--- config.mk ---
export PLATFORM = asap7
export DESIGN_NAME = midi_message_parser
export DESIGN_NICKNAME = d
export VERILOG_FILES = /design/src/rtl/midi_message_parser.sv
export SDC_FILE = /design/constraint.sdc
export NUM_CORES = 1
export LEC_CHECK = 0
export BUFFER_PORTS_ARGS = -buffer_cell BUFx4_ASAP7_75t_R
export CORE_MARGIN = 1.2
export CORE_UTILIZATION = 40
export CORNER = TC
export CTS_CLUSTER_DIAMETER = 30
export CTS_CLUSTER_SIZE = 24
export DETAILED_ROUTE_END_ITERATION = 8
export SLEW_MARGIN = 30
export SYNTH_ARGS = -nofsm -noshare
export SYNTH_HDL_FRONTEND = slang
export SYNTH_SLANG_ARGS = --single-unit
--- constraint.sdc ---
# times in ps, capacitances in fF
create_clock -name clock -period 276 [get_ports clock]
set_input_delay 13.8 -clock clock [delete_from_list [all_inputs] [get_ports clock]]
set_output_delay 13.8 -clock clock [all_outputs]
set_load 0.5 [all_outputs]
--- src/rtl/midi_message_parser.sv ---
// MIDI byte-stream parser: assembles channel-voice messages with running status,
// realtime passthrough, system-message resync and optional channel filtering.
package MIDI;
  localparam int CHANNEL_WIDTH = 4;

  typedef enum logic {
    DATA   = 1'b0,
    STATUS = 1'b1
  } byte_type_t;

  typedef struct packed {
    logic [3:0] message_type;
    logic [6:0] data_byte1;
    logic [6:0] data_byte2;
  } message_t;
endpackage

module midi_message_parser #(
  parameter bit                             FILTER_EN = 1'b0,
  parameter logic [MIDI::CHANNEL_WIDTH-1:0] LISTEN_CH = 4'd0
) (
  input  logic                             clock,
  input  logic                             reset,
  input  logic                             byte_valid,
  input  logic [7:0]                       byte_data,
  output logic                             message_valid,
  output MIDI::message_t                   message,
  output logic [MIDI::CHANNEL_WIDTH-1:0]   channel,
  output logic [7:0]                       dropped_count
);

  typedef enum logic [1:0] {
    IDLE,
    WAIT_D1,
    WAIT_D2
  } state_t;

  state_t     state;
  logic [7:0] run_status;
  logic [6:0] data1;
  // Set from a status byte or first data byte until the message completes.
  logic       pending;

  logic [3:0] run_type;
  logic       passes;
  logic       emit;
  logic       is_status;

  function automatic logic [7:0] sat_inc(input logic [7:0] v);
    return (v == 8'hFF) ? v : v + 8'd1;
  endfunction

  function automatic logic needs_two(input logic [3:0] t);
    return !(t == 4'hC || t == 4'hD);
  endfunction

  assign is_status = (MIDI::byte_type_t'(byte_data[7]) == MIDI::STATUS);
  assign run_type  = run_status[7:4];
  assign passes    = !FILTER_EN || (run_status[3:0] == LISTEN_CH);
  assign emit      = passes && (run_type inside {4'h8, 4'h9, 4'hB, 4'hC});

  always_ff @(posedge clock) begin
    if (reset) begin
      state         <= IDLE;
      run_status    <= 8'h00;
      pending       <= 1'b0;
      message_valid <= 1'b0;
      message       <= '0;
      channel       <= '0;
      dropped_count <= 8'h00;
    end else begin
      message_valid <= 1'b0;
      if (byte_valid) begin
        if (is_status) begin
          if (byte_data[7:3] == 5'b11111) begin
            // Realtime bytes may land anywhere and must not disturb parsing.
          end else if (byte_data[7:4] == 4'hF) begin
            state      <= IDLE;
            run_status <= 8'h00;
            pending    <= 1'b0;
          end else begin
            if (pending) dropped_count <= sat_inc(dropped_count);
            run_status <= byte_data;
            pending    <= 1'b1;
            state      <= WAIT_D1;
          end
        end else begin
          case (state)
            IDLE: dropped_count <= sat_inc(dropped_count);
            WAIT_D1: begin
              data1 <= byte_data[6:0];
              if (needs_two(run_type)) begin
                state   <= WAIT_D2;
                pending <= 1'b1;
              end else begin
                state   <= WAIT_D1;
                pending <= 1'b0;
                if (emit) begin
                  message_valid <= 1'b1;
                  message       <= '{message_type: run_type,
                                     data_byte1:   byte_data[6:0],
                                     data_byte2:   7'd0};
                  channel       <= run_status[3:0];
                end
              end
            end
            WAIT_D2: begin
              state   <= WAIT_D1;
              pending <= 1'b0;
              if (emit) begin
                message_valid <= 1'b1;
                message       <= '{message_type: run_type,
                                   data_byte1:   data1,
                                   data_byte2:   byte_data[6:0]};
                channel       <= run_status[3:0];
              end
            end
            default: state <= IDLE;
          endcase
        end
      end
    end
  end

endmodule

# Yosys cells after proc, flatten, opt, wreduce, memory -nomap -nowiden
# Index checks and enable logic that the tools add are counted.
# classes
add_sub_neg,1
n_eq_ne,17
muxes,27
bitwise,4
n_reduce_logical,14
# op_table
cell,n
$mux 8,7
$mux 18,3
$pmux 18 s2,1
$eq 4x4->1 const B,6
$ne 2x2->1 const B,6
$reduce_and 3->1,3
$add 8x1->8 const B,1
$eq 8x8->1 const B,1
$mux 4,2
$pmux 4 s2,1
$reduce_and 4->1,2
$mux 1,7
$mux 2,3
$pmux 2 s3,1
$reduce_and 6->1,1
$eq 5x5->1 const B,1
$reduce_and 5->1,1
$not 1->1,4
$pmux 1 s2,2
$reduce_bool 2->1,2
$reduce_bool 4->1,1
$reduce_bool 3->1,1
$reduce_or 3->1,1
$eq 2x1->1 const B,1
4 further kinds,4
# totals
register_bits,49
input_bits,11
output_inout_bits,31
wordCells,73

# Depth between registers and ports, before layout
# Gate-level depths: netlist (run 1).
# logic_depth
word_depth,6
mapped_depth,7
mapped_depth_nobuf,5

# Least setup slack after synthesis (run 1)
# No wires, ideal clock.
# synth_path
path_kind,reg2reg
start,reg state[1]
end,reg message[1] (netlist name)
setup_time_ps,20.5
arrival_ps,249.3
required_ps,255.5
slack_ps,6.2
path_stages_with_launch,7
n_path_buf,1
period_less_slack_ps,269.8
cell_sequence,DFFHQNx1 -> INVx4 -> OR5x1 -> AO211x2 -> BUFx6f -> OR4x1 -> NAND2x1
# synth_between
elab_chain_len,3
word_cells_on_any_way,8
cone_classes,5 x eq/ne; 1 x mux; 2 x reduce/logical
# synth_lines
item,line_no,source
start: declaration,38,state_t state;
start signal: assignment,64,state <= IDLE;
start signal: assignment,78,state <= IDLE;
start signal: assignment,85,state <= WAIT_D1;
$eq 2x1->1 / $eq 2x2->1 (equally long branches),88,case (state)
$ne 2x2->1 (no source line) / $reduce_bool 2->1 (equally long branches),--,
$reduce_and 6->1 (no source line),--,
end signal: assignment,100,"message <= '{message_type: run_type,"
end signal: assignment,112,"message <= '{message_type: run_type,"
end: declaration,27,"output MIDI::message_t message,"
# Parallel ways exist; a longest one is shown, timed or not.
# A chain may end at the register's enable or synchronous reset.

# Worst setup path after layout (run 1)
# layout_path
start,reg state[1]
end,reg channel[0] (netlist name)
# layout_between
elab_chain_len,3
word_cells_on_any_way,6
cone_classes,3 x eq/ne; 1 x mux; 2 x reduce/logical
# layout_lines
item,line_no,source
$eq 2x1->1 / $eq 2x2->1 (equally long branches),88,
$ne 2x2->1 (no source line) / $reduce_bool 2->1 (equally long branches),--,
$reduce_and 4->1 (no source line),--,
end signal: assignment,103,channel <= run_status[3:0];
end signal: assignment,115,channel <= run_status[3:0];
end: declaration,28,"output logic [MIDI::CHANNEL_WIDTH-1:0] channel,"
# Parallel ways exist; a longest one is shown, timed or not.

==> flow_summary.json, run 1 <==
{
  "antenna_cells": 0,
  "crit_fanout": 10,
  "dr.pass1.iters": 3,
  "wl_per_cell_um": 1.66,
  "multi_input_area_um2": 15.1,
  "die_height_um": 11.4,
  "start_kind": "flop",
  "cts_tree": "built",
  "cts_sinks": 49,
  "h-tree-depth": 2,
  "port_buffers": 41,
  "setup_tns_ps": 0,
  "synthTopCellsByCount": "51 x INVx1, 49 x DFFHQNx1, 27 x NAND2x1",
  "synth_most_common_cell": "INVx1",
  "grt_usage": 0.0595,
  "tightest_slew_ps": 75.3,
  "grt_max_degree": 31,
  "critPathBufInv": 2,
  "min_path_type": "in -> reg",
  "grt_first_pass_wirelength_um": 1050,
  "ctsResizeCount": 0,
  "start_util": 0.422,
  "critPathArrivalTime_ps": 309,
  "core-area_um2": 77.4,
  "leakage_uw": 0.0400,
  "layout-drive-gt1-share": 0.371,
  "async_reset_ff_frac": 0,
  "slowest_delay_ps": 71,
  "fin_crit_ps": 263,
  "crit_required_ps": 321,
  "insertion_delay_ps": 57,
  "viasPerCell": 6.09,
  "netlist_area_um2": 32.7,
  "synth_cells": 255,
  "dieArea_um2": 131,
  "drc_errors": 0,
  "wirelength_um": 638,
  "setup_viol": 0,
  "ios": 42,
  "p_sw_uw": 94.3,
  "wl_m3_um": 279,
  "nets": 333,
  "rows": 32,
  "ir_drop_v": 0.00255,
  "seq_area_um2": 14.3,
  "fillCellCount": 429,
  "highest_layer": "M5",
  "cts_made_buffers": 5,
  "seq_area_frac_synth": 0.437,
  "cap_violations": 0,
  "final_antenna_net_count": 0,
  "yosysWarnings": 1,
  "ys_ff_latch": 49,
  "fp.dieW_um": 11.4,
  "crit_family": "flip-flops",
  "synth_ff_type": "DFFHQNx1",
  "wirelength_m2_um": 291,
  "drt_iter0_drc": 63,
  "power.internal_uw": 286,
  "cp-end-kind": "flop",
  "sw_frac_of_total": 0.248,
  "fin_crit_sh": 0.954,
  "synth_top_area_frac": 0.437,
  "clk_pin_slew_ps": 41,
  "cp_slowest_cell": "DFFHQNx1",
  "overflow": 0,
  "dr_total_vias": 2343,
  "powerDensity_nw_per_um2": 9310,
  "skew_ps": 4.90,
  "crit_type": "reg -> reg",
  "stdcell_count": 385,
  "dp_cells": 360,
  "hpwl_um": 452,
  "m4_length_um": 48,
  "syn_avg_cell_area_um2": 0.128,
  "ys_top_cells_by_area": "DFFHQNx1 44%, NAND2x1 7.2%, INVx1 6.8%, OA211x2 6.8%, AOI211x1 4.8%",
  "pwr-share-seq": 0.610,
  "hold_viol": 0,
  "p_comb_frac": 0.134,
  "syn_nets": 266,
  "netlist.top_cell.by_area": "DFFHQNx1",
  "status": "complete, no violations",
  "syn2layout_area_growth_pct": 24.9,
  "slew_headroom": 0.765,
  "yosysUniqueCellTypes": 26,
  "fmax_mhz": 3800,
  "rsz0062_at_grt": "no",
  "drv_slew": 0,
  "gp_congestion": 0.528,
  "clock_path_buffers": 2,
  "crit_chain": "INVx4 > OR5x1 > AO211x2 > BUFx6f > NAND2x1 > OA211x2",
  "root_buffer": "BUFx2",
  "grt_pass1_vias": 2205,
  "clkPwrFrac": 0.257
}
-- power by group through the flow --
stage	Clock, uW	Sequential, uW	Combinational (uW)
finish	97.6	232	50.8
global route	104	232	53.6
CTS	98.9	232	50.1
detailed placement	0	241	46.5
global placement	0	242	46.4
floorplan	0	241	35.6
-- final cells by class --
cell class / count / area share
well taps: 64 / 0.0457
multi-input cells: 142 / 0.370
flip-flops and latches: 49 / 0.350
clock buffers: 6 / 0.0139
repair buffers: 72 / 0.164
inverters: 52 / 0.0568
-- worst paths after layout --
check	from	to	slack (ps)	depth (start not counted)
max reg2reg	state[1]	channel[0]	13	6
max	state[1]	channel[0]	13	6
min	byte_data[7]	message_valid	2	3
min reg2reg	dropped_count[7]	dropped_count[7]	56	1
-- registers in the layout, indices dropped and copies added, names as in the netlist --
register and count:
channel 4, data1 7, run_status 8, message 18, state 2, dropped_count 8, pending 1, message_valid 1
-- cell families (layout without fill, tap and decap cells) --
kind of cell	Yosys count	in the layout	synth area share
and+or+nand+nor	71	71	0.199
DFF	49	49	0.437
buffers and inverters	64	130	0.101
xor gates and xnor gates	1	1	0.00491
AOI/OAI and AO/OA	70	70	0.257
-- layer usage --
metal  vias up  track usage
M1         993            -
M7           -            0
M4          22       0.0218
M3         107        0.104
M2        1221        0.147
M6           0            0
M5           0       0.0191
-- through the flow --
step / total power [uW] / instance area (um^2) / setup WS [ps] / hold slack [ps] / utilization
finish: 380 / 40.8 / 12.6 / 2.16 / 0.527
floorplan: 276 / 32.7 / 6.21 / 20.9 / -
global route: 390 / 40.8 / 0.296 / 2.04 / 0.527
detailed placement: 288 / 38.8 / 13.2 / 47.7 / 0.501
global placement: 288 / 38.8 / 15.8 / 48.1 / 0.501
CTS: 381 / 40.4 / 10.3 / 0.131 / 0.521
-- worst reg2reg max path, stage by stage (launching register included) --
cell      delay (ps)
DFFHQNx1          71
INVx4             17
OR5x1             53
AO211x2           42
BUFx6f            30
NAND2x1           11
OA211x2           28
-- placed cells by master, fill, tap and decap left out --
| master | netlist | layout |
|---|---|---|
| NAND2x1 | 27 | 27 |
| OAI21x1 | 5 | 5 |
| BUFx3 | 3 | 13 |
| OR4x1 | 12 | 12 |
| BUFx10 | 0 | 1 |
| AO211x2 | 1 | 1 |
| AO221x1 | 1 | 1 |
| OR3x1 | 12 | 12 |
| AOI21x1 | 3 | 3 |
| AND4x1 | 1 | 1 |
| AO22x1 | 7 | 7 |
| BUFx6f | 1 | 1 |
| INVx4 | 1 | 1 |
| XOR2x2 | 1 | 1 |
| OR5x1 | 3 | 3 |
| AOI211x1 | 9 | 9 |
| OR2x2 | 3 | 3 |
| BUFx2 | 8 | 22 |
| DFFHQNx1 | 49 | 49 |
| AND3x1 | 3 | 3 |
| OA21x2 | 14 | 14 |
| INVx1 | 51 | 51 |
| AO21x1 | 11 | 11 |
| OA211x2 | 19 | 19 |
| AND5x1 | 1 | 1 |
| BUFx4 | 0 | 41 |
| NOR2x1 | 7 | 7 |
| AND2x2 | 2 | 2 |
-- timing repair --
item | CTS | global route
setup buffers | 0 | 2
hold buffers | 14 | 3
endpoints found under the setup margin | 0 | 1
hold endpoints to repair | 31 | 4
(Power assumes the default switching activity.)
==> run 2: changes to the inputs <==
- CORE_UTILIZATION: 40 -> 51
- PLACE_DENSITY: not set -> 0.77
==> run 2 against run 1 <==
  * Fmax rose by 1.2%
  * Clock power grew 30%
  * Utilization grew 13 points
  * Sequential power barely moved
  * Combinational power barely moved
  * Routed wire length fell by 4.4%
  * Final area up 0.46%
  * Sequential share of layout area is 0.16 points lower
  * Clock skew rose by 0.10 ps
  * Register-to-register slack improved by 3 ps
  * Hold slack got worse by 0.24 ps
  * First-iteration DRC count increased by 6.3%
  * Largest power group unchanged
  * Highest routed layer unchanged
==> flow_summary.json, run 2 (synthesized netlist as in run 1, its figures left out) <==
{
  "status": "complete, no violations",
  "m4_length_um": 61,
  "sw_frac_of_total": 0.236,
  "gp_congestion": 0.533,
  "insertion_delay_ps": 56,
  "slew_headroom": 0.755,
  "crit_fanout": 8,
  "crit_required_ps": 317,
  "clock_path_buffers": 2,
  "grt_first_pass_wirelength_um": 1030,
  "dpl-instance-area_um2": 38.7,
  "overflow": 0,
  "hold_viol": 0,
  "ios": 42,
  "pwr-share-seq": 0.566,
  "clkPwrFrac": 0.309,
  "fp.dieW_um": 10.4,
  "final_cell_mix": "51 x INVx1, 49 x DFFHQNx1, 41 x BUFx4",
  "wl_m3_um": 278,
  "drv_slew": 0,
  "viasPerCell": 6.36,
  "p_comb_frac": 0.124,
  "setup_tns_ps": 0,
  "die_height_um": 10.4,
  "wirelength_m2_um": 251,
  "powerDensity_nw_per_um2": 9980,
  "setup_viol": 0,
  "largest_registers": "message x18, dropped_count x8, run_status x8",
  "rows": 29,
  "antenna_cells": 0,
  "drt_iter0_drc": 67,
  "grt_pass1_vias": 2260,
  "fmax_mhz": 3840,
  "cp-end-kind": "flop",
  "skew_ps": 5.00,
  "root_buffer": "BUFx2",
  "port_buffers": 41,
  "dp_slack_ps": 17.5,
  "final_util": 0.660,
  "fin_crit_sh": 0.943,
  "post_cts.repair.setup_buffers": 0,
  "cts_made_buffers": 5,
  "power.internal_uw": 313,
  "crit_type": "reg -> reg",
  "rsz0062_at_grt": "no",
  "syn2layout_area_growth_pct": 25.5,
  "hpwl_um": 449,
  "h-tree-depth": 2,
  "p_sw_uw": 96.5,
  "largest_register": "message",
  "layout_commonest_cell": "INVx1",
  "min_path_type": "in -> reg",
  "cts_tree": "built",
  "start_util": 0.526,
  "drc_errors": 0,
  "grt_max_degree": 31,
  "setup_ws_ps": 15.6,
  "critPathArrivalTime_ps": 301,
  "fin_hold_ws_ps": 1.92,
  "dr_total_vias": 2423,
  "fin_crit_ps": 260,
  "finish.instance_area_um2": 41.0,
  "layout-drive-gt1-share": 0.378,
  "wirelength_um": 610,
  "grt_usage": 0.0709,
  "nets": 333,
  "cts_sinks": 49,
  "wl_per_cell_um": 1.60,
  "tightest_slew_ps": 78.5,
  "dieArea_um2": 108,
  "clk_pin_slew_ps": 43,
  "cap_violations": 0,
  "dr.pass1.iters": 3,
  "ir_drop_v": 0.00374,
  "core-area_um2": 62.2,
  "start_kind": "flop",
  "largest_reg_flops": 18,
  "leakage_uw": 0.0404,
  "final_antenna_net_count": 0
}
## run 2: cell types whose count changed in the layout (fill, tap and decap cells not counted)
cell	delta
BUFx2	+3
BUFx10	-1
BUFx24	+1
BUFx6f	-1
NAND2x1	-1
NAND2x2	+1
## run 2: through the flow
step                      power (uW)  instances
after floorplan                  276        255
after global placement           288        355
after detailed placement         288        355
after CTS                        410        379
after global routing             419        381
final                            410        381
## run 2: worst max-delay path, cell delays in order, from the launching register on
cell	delay [ps]
DFFHQNx1	72
INVx4	10
BUFx3	25
NAND2x2	20
AOI211x1	29
BUFx3	35
OA211x2	39
AOI211x1	15
## run 2: final cells by class
type,instances,area (um^2)
Clock buffer,8,0.948
Multi-Input combinational cell,142,15.1
Sequential cell,49,14.3
Inverter,52,2.32
Timing Repair Buffer,72,6.63
Fill cell,333,21.1
Tap cell,58,1.69
## run 2: power by group through the flow
stage | Clock, uW | Combinational [uW] | Sequential (uW)
4_1_cts | 128 | 50.6 | 232
3_3_place_gp | 0 | 46.1 | 242
6_report | 127 | 51.0 | 232
5_1_grt | 133 | 53.9 | 233
3_5_place_dp | 0 | 46.5 | 242
2_1_floorplan | 0 | 35.6 | 241
## run 2: timing repair
action	4_1_cts	5_1_grt
gates resized for setup	0	1
setup endpoints to repair	0	6
hold endpoints to repair	32	1
hold buffers	16	1
## run 2: path summary, 6_finish.rpt
check	slack, ps	depth (start not counted)	startpoint	endpoint
hold reg to reg	56	1	dropped_count[7]	dropped_count[7]
setup reg to reg	16	7	state[1]	message[13]
setup / recovery	16	7	state[1]	message[13]
hold / removal	2	3	byte_data[5]	data1[5]
## run 2: layer usage
layer / up-vias / part of all wire / track usage
M7: - / 0 / 0
M6: 0 / 0 / 0
M5: 0 / 0.031 / 0.0210
M4: 24 / 0.10 / 0.0250
M3: 156 / 0.46 / 0.134
M2: 1248 / 0.41 / 0.166
M1: 995 / - / -
==> run 3: changes to the inputs <==
- RECOVER_POWER: not set -> 100
==> run 3 against run 2 <==
  * Global-route usage did not move
  * Combinational power barely moved
  * Total power barely moved
  * Fmax fell by 0.97%
  * Critical path type unchanged
  * Clock skew rose by 0.14 ps
  * Register-to-register slack got worse by 3 ps
  * Utilization fell by 0.14 points
  * Die area did not move
  * Setup slack got worse by 2.6 ps
  * Sequential share of layout area rose by 0.074 points
==> flow_summary.json, run 3 (synthesized netlist as in run 1, its figures left out) <==
{
  "drv_slew": 0,
  "grt_pass1_vias": 2260,
  "crit_top_cell": "BUFx2",
  "hpwl_um": 449,
  "slew_headroom": 0.750,
  "ir_drop_v": 0.00374,
  "clk_pin_slew_ps": 43,
  "layout_commonest_cell": "INVx1",
  "largest_register": "message",
  "die_height_um": 10.4,
  "crit_type": "reg -> reg",
  "leakage_uw": 0.0400,
  "crit_chain": "BUFx2 > NAND2x1 > OR3x1 > AO21x1 > BUFx2 > OAI21x1 > OA211x2",
  "gp_congestion": 0.533,
  "grt_first_pass_wirelength_um": 1030,
  "dr.pass1.iters": 3,
  "setup_tns_ps": 0,
  "fin_crit_ps": 263,
  "largest_reg_flops": 18,
  "slowest_delay_ps": 71,
  "cp-end-kind": "flop",
  "fp.dieW_um": 10.4,
  "syn2layout_area_growth_pct": 25.2,
  "fin_crit_sh": 0.953,
  "final_antenna_net_count": 0,
  "wl_per_cell_um": 1.60,
  "skew_ps": 5.14,
  "rows": 29,
  "fmax_mhz": 3800,
  "final_cell_mix": "51 x INVx1, 49 x DFFHQNx1, 41 x BUFx4",
  "post_cts.repair.setup_buffers": 0,
  "min_path_type": "in -> reg",
  "tightest_slew_ps": 80.1,
  "core-area_um2": 62.2,
  "cts_sinks": 49,
  "drt_iter0_drc": 98,
  "h-tree-depth": 2,
  "antenna_cells": 0,
  "setup_viol": 0,
  "crit_required_ps": 321,
  "wirelength_um": 611,
  "layout-drive-gt1-share": 0.378,
  "final_util": 0.659,
  "cts_tree": "built",
  "nets": 333,
  "grt_max_degree": 31,
  "viasPerCell": 6.39,
  "rsz0062_at_grt": "no",
  "cap_violations": 0,
  "clock_path_buffers": 2,
  "root_buffer": "BUFx2",
  "largest_registers": "message x18, dropped_count x8, run_status x8",
  "port_buffers": 41,
  "ios": 42,
  "hold_viol": 0,
  "status": "complete, no violations",
  "cts_made_buffers": 5,
  "start_util": 0.526,
  "dr_total_vias": 2436,
  "drc_errors": 0,
  "cp_slowest_cell": "DFFHQNx1",
  "critPathArrivalTime_ps": 308,
  "crit_fanout": 6,
  "powerDensity_nw_per_um2": 10000,
  "overflow": 0,
  "grt_usage": 0.0709,
  "start_kind": "flop",
  "insertion_delay_ps": 56,
  "dieArea_um2": 108
}
-- run 3: through the flow --
stage / cells / hold WS [ps] / cell area, um^2 / total power (uW) / setup WS (ps)
detailed placement: 355 / 48.0 / 38.7 / 288 / 17.5
finish: 381 / 1.86 / 40.9 / 409 / 13.1
floorplan: 255 / 20.9 / 32.7 / 276 / 6.21
global route: 381 / 0.239 / 40.9 / 419 / 3.93
global placement: 355 / 47.7 / 38.7 / 288 / 20.7
CTS: 379 / 0.480 / 40.8 / 410 / 8.66
-- run 3: repair_timing --
action,CTS,global route
hold buffers,16,1
resized for setup,0,1
setup endpoints to repair,0,6
endpoints found under the hold margin,32,1
-- run 3: critical path, delay by kind of cell (launching register included) --
kind / cells / cell delay, ps
simple gates: 2 / 52
compound gates: 3 / 67
flops: 1 / 71
buf+inv: 2 / 61
-- run 3: routing by layer --
layer | vias up | share of wire | wire (um) | track usage
M2 | 1269 | 0.42 | 255 | 0.166
M4 | 24 | 0.097 | 59 | 0.0250
M6 | 0 | 0 | 0 | 0
M5 | 0 | 0.031 | 19 | 0.0210
M3 | 148 | 0.45 | 277 | 0.134
M7 | - | 0 | 0 | 0
M1 | 995 | - | - | -
-- run 3: worst paths after layout --
check                                       from          endpoint  slack [ps]  depth (start not counted)
worst max-delay path                    state[1]  dropped_count[3]          13                          7
worst min-delay path                byte_data[5]          data1[5]           2                          3
worst max register to register          state[1]  dropped_count[3]          13                          7
worst min register to register  dropped_count[7]  dropped_count[7]          56                          1
-- run 3: area by class of cell --
cell class	instances	area [um^2]
Clock buffer	8	0.948
Timing Repair Buffer	72	6.55
Sequential cell	49	14.3
Inverter	52	2.32
Multi-Input combinational cell	142	15.1
Tap cell	58	1.69
Fill cell	339	21.2
-- run 3: power by group --
| part | leakage, uW | switching [uW] | internal [uW] |
|---|---|---|---|
| clock | 0.00119 | 65.4 | 61.4 |
| combinational | 0.0280 | 23.8 | 27.0 |
| sequential | 0.0108 | 7.37 | 224 |
